### src/rtl/lcd_seq_ctrl.sv
// lcd_seq_ctrl: sequencer for the LCD_dp datapath and an HD44780-style 8-bit bus.
// After reset it waits out the LCD power-up time, writes the init command set
// (function set, display on, entry mode, clear), then keeps rewriting the four
// BCD digits as ASCII in frames of "clear + 4 digits" separated by an idle gap.
// Every byte is one SETUP -> EHIGH -> HOLD -> WAIT pass; each state lasts
// exactly N clocks because the timer loads N-1 on entry and exits at zero.
module lcd_seq_ctrl #(
  parameter int PWRUP_CYC = 750000,
  parameter int SETUP_CYC = 2,
  parameter int EHIGH_CYC = 12,
  parameter int HOLD_CYC  = 2,
  parameter int CMD_CYC   = 2000,
  parameter int CLR_CYC   = 82000,
  parameter int GAP_CYC   = 500000,
  parameter int TMR_W     = 20
) (
  input  logic       clk,
  input  logic       rst,
  input  logic       en,
  output logic [1:0] init_sel,
  output logic [1:0] mux_sel,
  output logic       data_sel,
  output logic       DB_sel,
  output logic       lcd_e,
  output logic       lcd_rs,
  output logic       lcd_rw,
  output logic       init_done,
  output logic       busy
);

  typedef enum logic [2:0] {
    S_PWRUP,
    S_SETUP,
    S_EHIGH,
    S_HOLD,
    S_WAIT,
    S_GAP
  } state_t;

  // Timer reload values (N-1 gives exactly N clocks in the state).
  localparam logic [TMR_W-1:0] PWRUP_LD = TMR_W'(PWRUP_CYC - 1);
  localparam logic [TMR_W-1:0] SETUP_LD = TMR_W'(SETUP_CYC - 1);
  localparam logic [TMR_W-1:0] EHIGH_LD = TMR_W'(EHIGH_CYC - 1);
  localparam logic [TMR_W-1:0] HOLD_LD  = TMR_W'(HOLD_CYC - 1);
  localparam logic [TMR_W-1:0] CMD_LD   = TMR_W'(CMD_CYC - 1);
  localparam logic [TMR_W-1:0] CLR_LD   = TMR_W'(CLR_CYC - 1);
  localparam logic [TMR_W-1:0] GAP_LD   = TMR_W'(GAP_CYC - 1);

  // Step 3 is the clear command; it needs the long post-write wait and its
  // completion marks the end of initialisation.
  localparam logic [2:0] STEP_CLR  = 3'd3;
  localparam logic [2:0] STEP_LAST = 3'd7;

  state_t           state;
  logic [2:0]       step;
  logic [TMR_W-1:0] timer;
  logic             tmr_zero;
  logic             enter_setup;
  logic [2:0]       nxt_step;

  // Command select for steps 0..3; data steps keep the clear code parked.
  function automatic logic [1:0] init_code(input logic [2:0] s);
    logic [1:0] code;
    if (s[2]) begin
      code = 2'b00;
    end else begin
      case (s[1:0])
        2'd0:    code = 2'b11;  // 0x38 function set
        2'd1:    code = 2'b01;  // 0x0E display on, cursor on
        2'd2:    code = 2'b10;  // 0x06 entry mode increment
        default: code = 2'b00;  // 0x01 clear
      endcase
    end
    return code;
  endfunction

  // Digit select: steps 4,5,6,7 -> count3,count2,count1,count0 (leftmost first).
  function automatic logic [1:0] digit_code(input logic [2:0] s);
    return s[2] ? ~s[1:0] : 2'b11;
  endfunction

  assign tmr_zero = (timer == '0);

  // Decide when the next byte's SETUP begins and which step it carries.
  always_comb begin
    enter_setup = 1'b0;
    nxt_step    = step;
    case (state)
      S_PWRUP: begin
        enter_setup = tmr_zero;
      end
      S_WAIT: begin
        if (tmr_zero && (step != STEP_LAST)) begin
          enter_setup = 1'b1;
          nxt_step    = step + 3'd1;
        end
      end
      S_GAP: begin
        if (tmr_zero && en) begin
          enter_setup = 1'b1;
          nxt_step    = STEP_CLR;
        end
      end
      default: begin
        enter_setup = 1'b0;
      end
    endcase
  end

  // Sequencer state, timer and all registered bus/select outputs.
  always_ff @(posedge clk or posedge rst) begin
    if (rst) begin
      state     <= S_PWRUP;
      step      <= 3'd0;
      timer     <= PWRUP_LD;
      lcd_e     <= 1'b0;
      lcd_rs    <= 1'b0;
      lcd_rw    <= 1'b0;
      DB_sel    <= 1'b0;
      data_sel  <= 1'b0;
      init_sel  <= 2'b11;
      mux_sel   <= 2'b11;
      init_done <= 1'b0;
      busy      <= 1'b1;
    end else begin
      lcd_rw <= 1'b0;
      case (state)
        S_PWRUP: begin
          if (!tmr_zero) timer <= timer - TMR_W'(1);
        end
        S_SETUP: begin
          if (tmr_zero) begin
            state <= S_EHIGH;
            timer <= EHIGH_LD;
            lcd_e <= 1'b1;
          end else begin
            timer <= timer - TMR_W'(1);
          end
        end
        S_EHIGH: begin
          if (tmr_zero) begin
            state <= S_HOLD;
            timer <= HOLD_LD;
            lcd_e <= 1'b0;
          end else begin
            timer <= timer - TMR_W'(1);
          end
        end
        S_HOLD: begin
          if (tmr_zero) begin
            state  <= S_WAIT;
            timer  <= (step == STEP_CLR) ? CLR_LD : CMD_LD;
            DB_sel <= 1'b0;
          end else begin
            timer <= timer - TMR_W'(1);
          end
        end
        S_WAIT: begin
          if (tmr_zero) begin
            if (step == STEP_CLR) init_done <= 1'b1;
            if (step == STEP_LAST) begin
              state <= S_GAP;
              timer <= GAP_LD;
              busy  <= 1'b0;
            end
          end else begin
            timer <= timer - TMR_W'(1);
          end
        end
        S_GAP: begin
          // Timer parks at zero while en is low; exit is handled below.
          if (!tmr_zero) timer <= timer - TMR_W'(1);
        end
        default: begin
          state <= S_PWRUP;
          timer <= PWRUP_LD;
        end
      endcase

      // Selects and RS only ever change here, so they are settled well
      // before E rises and untouched while E is high.
      if (enter_setup) begin
        state    <= S_SETUP;
        step     <= nxt_step;
        timer    <= SETUP_LD;
        busy     <= 1'b1;
        DB_sel   <= 1'b1;
        data_sel <= nxt_step[2];
        lcd_rs   <= nxt_step[2];
        init_sel <= init_code(nxt_step);
        mux_sel  <= digit_code(nxt_step);
      end
    end
  end

endmodule

### config.mk
export PLATFORM = asap7
export DESIGN_NAME = lcd_seq_ctrl
export DESIGN_NICKNAME = d
export VERILOG_FILES = /design/src/rtl/lcd_seq_ctrl.sv
export SDC_FILE = /design/constraint.sdc
export NUM_CORES = 1
export LEC_CHECK = 0
export BUFFER_PORTS_ARGS = -buffer_cell BUFx2_ASAP7_75t_R
export CAP_MARGIN = 20
export CORE_MARGIN = 1
export CORE_UTILIZATION = 52
export CORNER = TC
export CTS_CLUSTER_DIAMETER = 40
export DETAILED_ROUTE_END_ITERATION = 8
export GPL_TIMING_DRIVEN = 0
export PLACE_DENSITY = 0.84
export RECOVER_POWER = 50
export SYNTH_ARGS = -nofsm -noshare
export SYNTH_HDL_FRONTEND = slang
export SYNTH_SLANG_ARGS = --single-unit
### constraint.sdc
# times in ps, capacitances in fF
create_clock -name clk -period 412 [get_ports clk]
set_input_delay 20.6 -clock clk [delete_from_list [all_inputs] [get_ports clk]]
set_output_delay 20.6 -clock clk [all_outputs]
set_load 2 [all_outputs]
======== Word-level counts from Yosys, hierarchy flattened ========
Cells that the tools add are included.
storage, ports and cells
  flip-flop bits (word level) ............. 35
  output and inout port bits .............. 11
  word-level logic and storage cells ...... 84
  input port bits ......................... 3
cells by class
  $add $sub $neg .......................... 2
  reductions and logical operators ........ 17
  bitwise logic cells ..................... 1
  equal/unequal tests ..................... 20
  muxes and demuxes ....................... 34
operators with widths
  kind                                                                     number
  20-bit 2-to-1 mux                                                        7
  20-bit one-hot mux with 5 select lines                                   1
  3-bit 2-to-1 mux                                                         8
  20-bit logical NOT                                                       1
  20-bit by 1-bit subtractor with 20-bit output, second input constant     1
  3-bit inequality test, second input constant                             6
  17-bit 2-to-1 mux                                                        1
  3-bit one-hot mux with 5 select lines                                    1
  1-bit 2-to-1 mux                                                         10
  2-bit nonzero test                                                       5
  3-bit by 2-bit == test with 1-bit output, second input constant          3
  3-bit == test, second input constant                                     3
  3-bit AND reduction                                                      3
  2-bit one-hot mux with 3 select lines                                    1
  3-bit one-hot mux with 2 select lines                                    1
  6-bit AND reduction                                                      1
  2-bit 2-to-1 mux                                                         2
  2-bit inequality test, second input constant                             2
  4-bit inequality test, second input constant                             1
  2-bit AND reduction                                                      2
  3-bit by 1-bit adder with 3-bit output, second input constant            1
  3-bit by 1-bit == test with 1-bit output, second input constant          1
  3-bit logical NOT                                                        1
  3-bit by 2-bit inequality test with 1-bit output, second input constant  1
  other kinds (9)                                                          10

======== Depth between registers and ports, before layout ========
Gate-level depths: netlist (run 1).
  depth after elaboration ................. 7
  depth in mapped cells ................... 8
  depth with buffers taken out ............ 6

======== Worst setup path after synthesis (run 1) ========
No wires, ideal clock.
  path kind ............................... reg-to-reg
  start point ............................. register timer[0]
  end point ............................... register timer[8]
  path buffers ............................ 1
  path slack .............................. 87.1 ps
  required time ........................... 393.2 ps
  cell stages (with the launch flop) ...... 8
  library setup time ...................... 18.8 ps
  arrival ................................. 306.1 ps
  clock period less this slack ............ 324.9 ps
  cell sequence ........................... DFFASRHQNx1 -> AND5x2 -> AND3x1 -> BUFx6f -> AND5x2 -> AND3x4 -> OR2x2 -> OA21x2
on the way
  longest elaborated chain between the ends .. 6
  elaborated cells between the ends (all ways) .. 17
  classes of those cells .................. add/sub: 1; eq/ne: 2; mux: 10; reduce/logical: 4
RTL lines
  what                                                                                   RTL line  text
  start: declaration                                                                     56        logic [TMR_W-1:0] timer;
  start signal: assignment                                                               129       if (!tmr_zero) timer <= timer - TMR_W'(1);
  start signal: assignment                                                               137       timer <= timer - TMR_W'(1);
  start signal: assignment                                                               146       timer <= timer - TMR_W'(1);
  branches (longest 6 deep; another with 20-bit by 1-bit subtractor with 20-bit output)  -
Several ways; the timed one is not identified. The select of a mux whose other input is x is not followed.
A chain may end at the register's enable or synchronous reset.

======== Final worst setup path (run 1) ========
  start point ............................. register timer[0]
  end point ............................... register timer[16]
Same word-level chain as after synthesis.

==> impl_metrics.yaml, run 1 <==
setup_path:
  r2r_end: "timer[16]"
  reg2reg_from: "timer[0]"
  arrival_ps: 390
  worstSetupEndpointType: "flip-flop"
  critical_path_class: "flip-flop to flip-flop"
  crit_required_ps: 447
  rrSetupSlack_ps: 58
  crit_path_max_fanout: 10
  crit_path_start_kind: "flip-flop"
  r2r_cells: 7
die:
  die_width_um: 9.76
  start_util: 0.537
  die_area_sq_um: 95.3
  ios: 14
  std_cell_rows: 28
  core_area_sq_um: 58.4
  fp.dieH_um: 9.76
clocking:
  clkLatencyLatePin_ps: 53
  cts_tree: "done"
  htreeDepth: 2
  postCtsSetupRepairBufs: 0
  cts_buffers: 5
  path_clk_slew_ps: 32
  cts_sinks: 34
  cts_root_buf: "BUFx2"
  post_cts_resized: 0
  hold_buffers: 2
  clk_path_buf_depth: 2
hold_path:
  hold-path-endpoint: "step[1]"
  hold_class: "input port to flip-flop"
  min_path_cells: 4
  min_from: "en"
yosys:
  synth_seq_cells: 34
  syn_inst: 218
  synthesis.area_sq_um: 31.3
  synth_cell_types: 33
  ys_seq_area_frac: 0.411
  syn_area_per_cell_sq_um: 0.144
  synth-main-ff-cell: "DFFASRHQNx1"
  yosys_warnings: 1
  async_flop_share: 1.00
global_routing:
  grt.total_usage: 0.0735
  grt_pass1_wl_um: 905
  first_global_vias: 1902
  grt_remaining_overflow: 0
  grt_max_degree: 19
timing:
  clock_skew_ps: 5.33
  rsz0062_at_grt: "false"
  period_minus_slack_ps: 354
  worstMarginPinSlew_ps: 167
  slew_headroom: 0.478
  final_hold_viol_count: 0
  setup_viol: 0
  fmax_ghz: 2.82
  fin_crit_sh: 0.860
  slew_viol_final: 0
  holdWs_ps: 22.6
  tns_ps: 0
final_layout:
  area_delta_synth_final_pct: 15.9
  layout.nets: 276
  drive_gt1_frac: 0.365
  diodes: 0
  stdcell_count: 330
routing:
  routed_wl_um: 553
  vias_per_cell: 6.51
  post_drt_wl_per_cell_um: 1.68
  drc_errors: 0
  drtPass1Iterations: 4
  vias: 2147
  first_iter_violations: 48
  antenna_left: 0
power:
  vdd_ir_drop_max_mv: 0.973
  p_total_uw: 135
  p_leak_uw: 0.0337
  pwr_density_cell_mw_per_mm2: 3710
place:
  io_buffers: 12
  dp_hpwl_um: 413
  dp.cells: 320
  gp_congestion: 0.548
flow_run:
  max_cap_viol_count: 0
status:
  status: "complete, no violations"
where the power goes:
group          internal (uW)  total [uW]  switching, uW
clock network           32.9        64.9           32.1
registers               64.6        64.7              0
logic                  0.774        5.26           4.46
placed cells by master, fill, tap and decap left out, types with 2 or more instances in the layout:
cell type / synthesis / routed
NOR2x1: 5 / 5
INVx1: 18 / 18
AND3x1: 19 / 19
NAND2x1: 10 / 10
AO21x2: 4 / 4
OR3x1: 6 / 6
OR2x2: 7 / 7
BUFx3: 2 / 2
AND5x1: 2 / 2
OR4x1: 5 / 5
AO21x1: 20 / 20
DFFASRHQNx1: 34 / 34
AND5x2: 4 / 4
TIEHIx1: 1 / 34
BUFx2: 4 / 25
XOR2x2: 2 / 2
OAI21x1: 3 / 3
XNOR2x2: 11 / 11
BUFx6f: 2 / 2
NAND3x1: 4 / 4
AND2x2: 23 / 23
OA21x2: 12 / 12
AND4x1: 3 / 3
AOI21x1: 8 / 8
cell type report:
class	count	area, sq um
flip-flops and latches	34	12.9
plain buffers	8	0.758
fillers	325	22.0
repair buffers	15	1.09
inverters	18	0.787
clock buffers	8	0.816
multi-input cells	156	16.8
tie cells	35	1.53
well taps	56	1.63
registers in the layout, summed over array words and instances (netlist names):
register,cells
init_sel,2
state,3
lcd_e,1
busy,1
step,3
init_done,1
mux_sel,2
DB_sel,1
timer,20
stage by stage:
| step | worst slack [ps] | cell area, sq um | util |
|---|---|---|---|
| 2_1_floorplan | 87.1 | 32.8 | - |
| 3_3_place_gp | 67.1 | 35.3 | 0.605 |
| 3_5_place_dp | 67.9 | 35.6 | 0.609 |
| 4_1_cts | 62.4 | 36.5 | 0.626 |
| 5_1_grt | 53.3 | 36.3 | 0.622 |
| 6_report | 57.6 | 36.3 | 0.622 |
synth_stat cells (4+ instances only):
cell type	n	area, sq um
NAND2x1	10	0.875
OR4x1	5	0.510
AND5x2	4	1.17
NAND3x1	4	0.642
AO21x1	20	1.75
INVx1	18	0.787
AND3x1	19	1.66
BUFx2	4	0.292
XNOR2x2	11	1.76
OA21x2	12	1.22
NOR2x1	5	0.437
DFFASRHQNx1	34	12.9
OR3x1	6	0.525
AOI21x1	8	0.933
OR2x2	7	0.612
AO21x2	4	0.408
AND2x2	23	2.01
routing by layer:
metal	up-vias	GRT usage	routed length [um]
M5	0	0.0233	15
M2	1191	0.176	212
M1	824	-	-
M6	0	0	0
M7	-	0	0
M4	17	0.0164	48
M3	115	0.144	278
logic make-up (layout without fill, tap and decap cells):
logic type | count (synthesis) | in the layout | synth area share
DFF | 34 | 34 | 0.411
and+or+nand+nor | 93 | 93 | 0.309
buffers and inverters | 26 | 49 | 0.0493
AOI/OAI and AO/OA | 50 | 50 | 0.161
other | 2 | 35 | 0.00279
xor gates and xnor gates | 13 | 13 | 0.0665
worst max-delay path by stage:
stage / depth (start not counted) / end / from
floorplan: 7 / timer[8] / timer[0]
global placement: 7 / init_sel[1] / timer[0]
detailed placement: 7 / timer[8] / timer[0]
CTS: 7 / timer[8] / timer[0]
global route: 7 / timer[8] / timer[0]
finish: 7 / timer[16] / timer[0]
critical path, cell delays in order (launching register included):
cell and delay [ps]:
DFFASRHQNx1 82, AND5x2 56, AND3x1 34, BUFx6f 23, AND5x2 60, AND3x1 37
OR2x2 21, OA21x2 19
(Power assumes the default switching activity.)
==> inputs of run 2 (changes only) <==
--- a/config.mk
+++ b/config.mk
@@ -12,9 +12,7 @@
 export CORNER = TC
 export CTS_CLUSTER_DIAMETER = 40
 export DETAILED_ROUTE_END_ITERATION = 8
-export GPL_TIMING_DRIVEN = 0
 export PLACE_DENSITY = 0.84
-export RECOVER_POWER = 50
 export SYNTH_ARGS = -nofsm -noshare
 export SYNTH_HDL_FRONTEND = slang
 export SYNTH_SLANG_ARGS = --single-unit
==> run 2 against run 1 <==
Effect of this change: sequential cell count unchanged; cell area decreased by 2.6%; critical endpoint is now timer[14]; highest routed layer unchanged; wire length increased by 3.4%; setup slack got worse by 16 ps; largest cell class unchanged; global-route usage increased by 0.18 points.
==> impl_metrics.yaml, run 2 (synthesis gave the netlist of run 1 again) <==
setup_path:
  slowest_delay_ps: 82
  crit_required_ps: 448
  path_cells: "AND5x2, AND3x1, AND5x2, AND3x1, AO21x1, AO21x2"
  crit_path_start_kind: "flip-flop"
  worstSetupEndpointType: "flip-flop"
  cpMaxStageDelayCell: "DFFASRHQNx1"
  critical_path_class: "flip-flop to flip-flop"
  r2r_end: "timer[14]"
  crit_path_max_fanout: 10
  r2r_cells: 6
  rrSetupSlack_ps: 42
  arrival_ps: 406
  reg2reg_from: "timer[0]"
clocking:
  cts_sinks: 34
  clk_path_buf_depth: 2
  cts_buffers: 5
  htreeDepth: 2
  cts_tree: "done"
  cts_root_buf: "BUFx2"
  clkLatencyLatePin_ps: 53
  hold_buffers: 0
  post_cts_resized: 0
  path_clk_slew_ps: 35
  postCtsSetupRepairBufs: 0
place:
  dp_hpwl_um: 431
  gp_congestion: 0.518
  io_buffers: 12
global_routing:
  grt_max_degree: 35
  grt_pass1_wl_um: 927
  first_global_vias: 1957
  grt_remaining_overflow: 0
  grt.total_usage: 0.0753
timing:
  setup_viol: 0
  period_minus_slack_ps: 370
  worstMarginPinSlew_ps: 134
  fin_crit_sh: 0.898
  slew_viol_final: 0
  slew_headroom: 0.582
  final_hold_viol_count: 0
  fmax_ghz: 2.70
  tns_ps: 0
  rsz0062_at_grt: "false"
  clock_skew_ps: 6.26
power:
  clkPwrFrac: 0.425
  p_leak_uw: 0.0317
  p_sw_uw: 37.8
  combPwrFrac: 0.042
  swShare: 0.312
  vdd_ir_drop_max_mv: 0.960
  p_int_uw: 83.3
  seq_power_share: 0.534
  pwr_density_cell_mw_per_mm2: 3420
die:
  die_area_sq_um: 95.3
  start_util: 0.537
  std_cell_rows: 28
  core_area_sq_um: 58.4
  die_width_um: 9.76
  ios: 14
  fp.dieH_um: 9.76
flow_run:
  max_cap_viol_count: 0
final_layout:
  largestRegisters: "timer x20, state x3, step x3"
  layout.nets: 268
  final_util: 0.606
  multiInputGateArea_sq_um: 16.8
  diodes: 0
  regMostFlops: "timer"
  fillers: 304
  drive_gt1_frac: 0.346
  most-common-layout-cells: "34 x DFFASRHQNx1, 34 x TIEHIx1, 23 x AND2x2, 20 x AO21x1, 20 x BUFx2"
  largest_register_ffs: 20
  seqCellArea_sq_um: 12.9
  area_delta_synth_final_pct: 12.8
routing:
  drc_errors: 0
  first_iter_violations: 37
  routed_wl_um: 572
  vias_per_cell: 6.75
  drtPass1Iterations: 2
  antenna_left: 0
  vias: 2172
  post_drt_wl_per_cell_um: 1.78
status:
  status: "complete, no violations"
hold_path:
  hold_class: "input port to asynchronous set/reset pin"
-- run 2: cell types whose count changed in the layout (fill, tap and decap cells not counted), sizes merged --
cell | previous run | this run
INV | 18 | 19
BUF | 31 | 22
-- run 2: area by class of cell --
type                    instances  share of cell area
multi-input cells             156               0.476
well taps                      56              0.0462
clock buffers                   7              0.0144
repair buffers                 15              0.0317
clock inverters                 1             0.00206
inverters                      18              0.0223
flip-flops and latches         34               0.364
tie cells                      35              0.0433
-- run 2: worst max-delay path: cells and delay by family, from the launching register on --
kind / cells / cell delay (ps)
simple gates: 4 / 226
flops: 1 / 82
compound gates: 2 / 40
-- run 2: how the worst max path moves through the flow --
stage,slack (ps),startpoint,endpoint
after global placement,60,timer[0],timer[8]
after global routing,31,timer[0],timer[8]
after floorplan,87,timer[0],timer[8]
final,42,timer[0],timer[14]
after detailed placement,51,timer[0],timer[16]
after CTS,43,timer[0],timer[8]
-- run 2: routing by layer --
metal  vias up  track usage  routed length [um]
M2        1192        0.172                 203
M3         158        0.151                 282
M6           0            0                   0
M4          14       0.0186                  71
M7           -            0                   0
M1         808            -                   -
M5           0       0.0251                  15
-- run 2: through the flow --
step | hold slack [ps] | setup slack (ps) | total power (uW) | std cells | cell area, sq um
after detailed placement | 58.8 | 51.2 | 71.8 | 313 | 34.7
after global placement | 56.8 | 59.9 | 71.8 | 313 | 34.7
final | 10.8 | 42.0 | 121 | 322 | 35.4
after global routing | 12.9 | 30.5 | 124 | 322 | 35.4
after CTS | 1.08 | 43.5 | 121 | 321 | 35.3
after floorplan | 55.1 | 87.1 | 71.0 | 251 | 32.8
-- run 2: power by group through the flow --
stage	registers, uW	logic, uW	clock network [uW]
5_1_grt	64.6	5.49	54.1
3_5_place_dp	67.0	4.79	0
3_3_place_gp	67.0	4.77	0
4_1_cts	64.6	4.80	51.6
2_1_floorplan	67.0	4.01	0
6_report	64.6	5.05	51.4
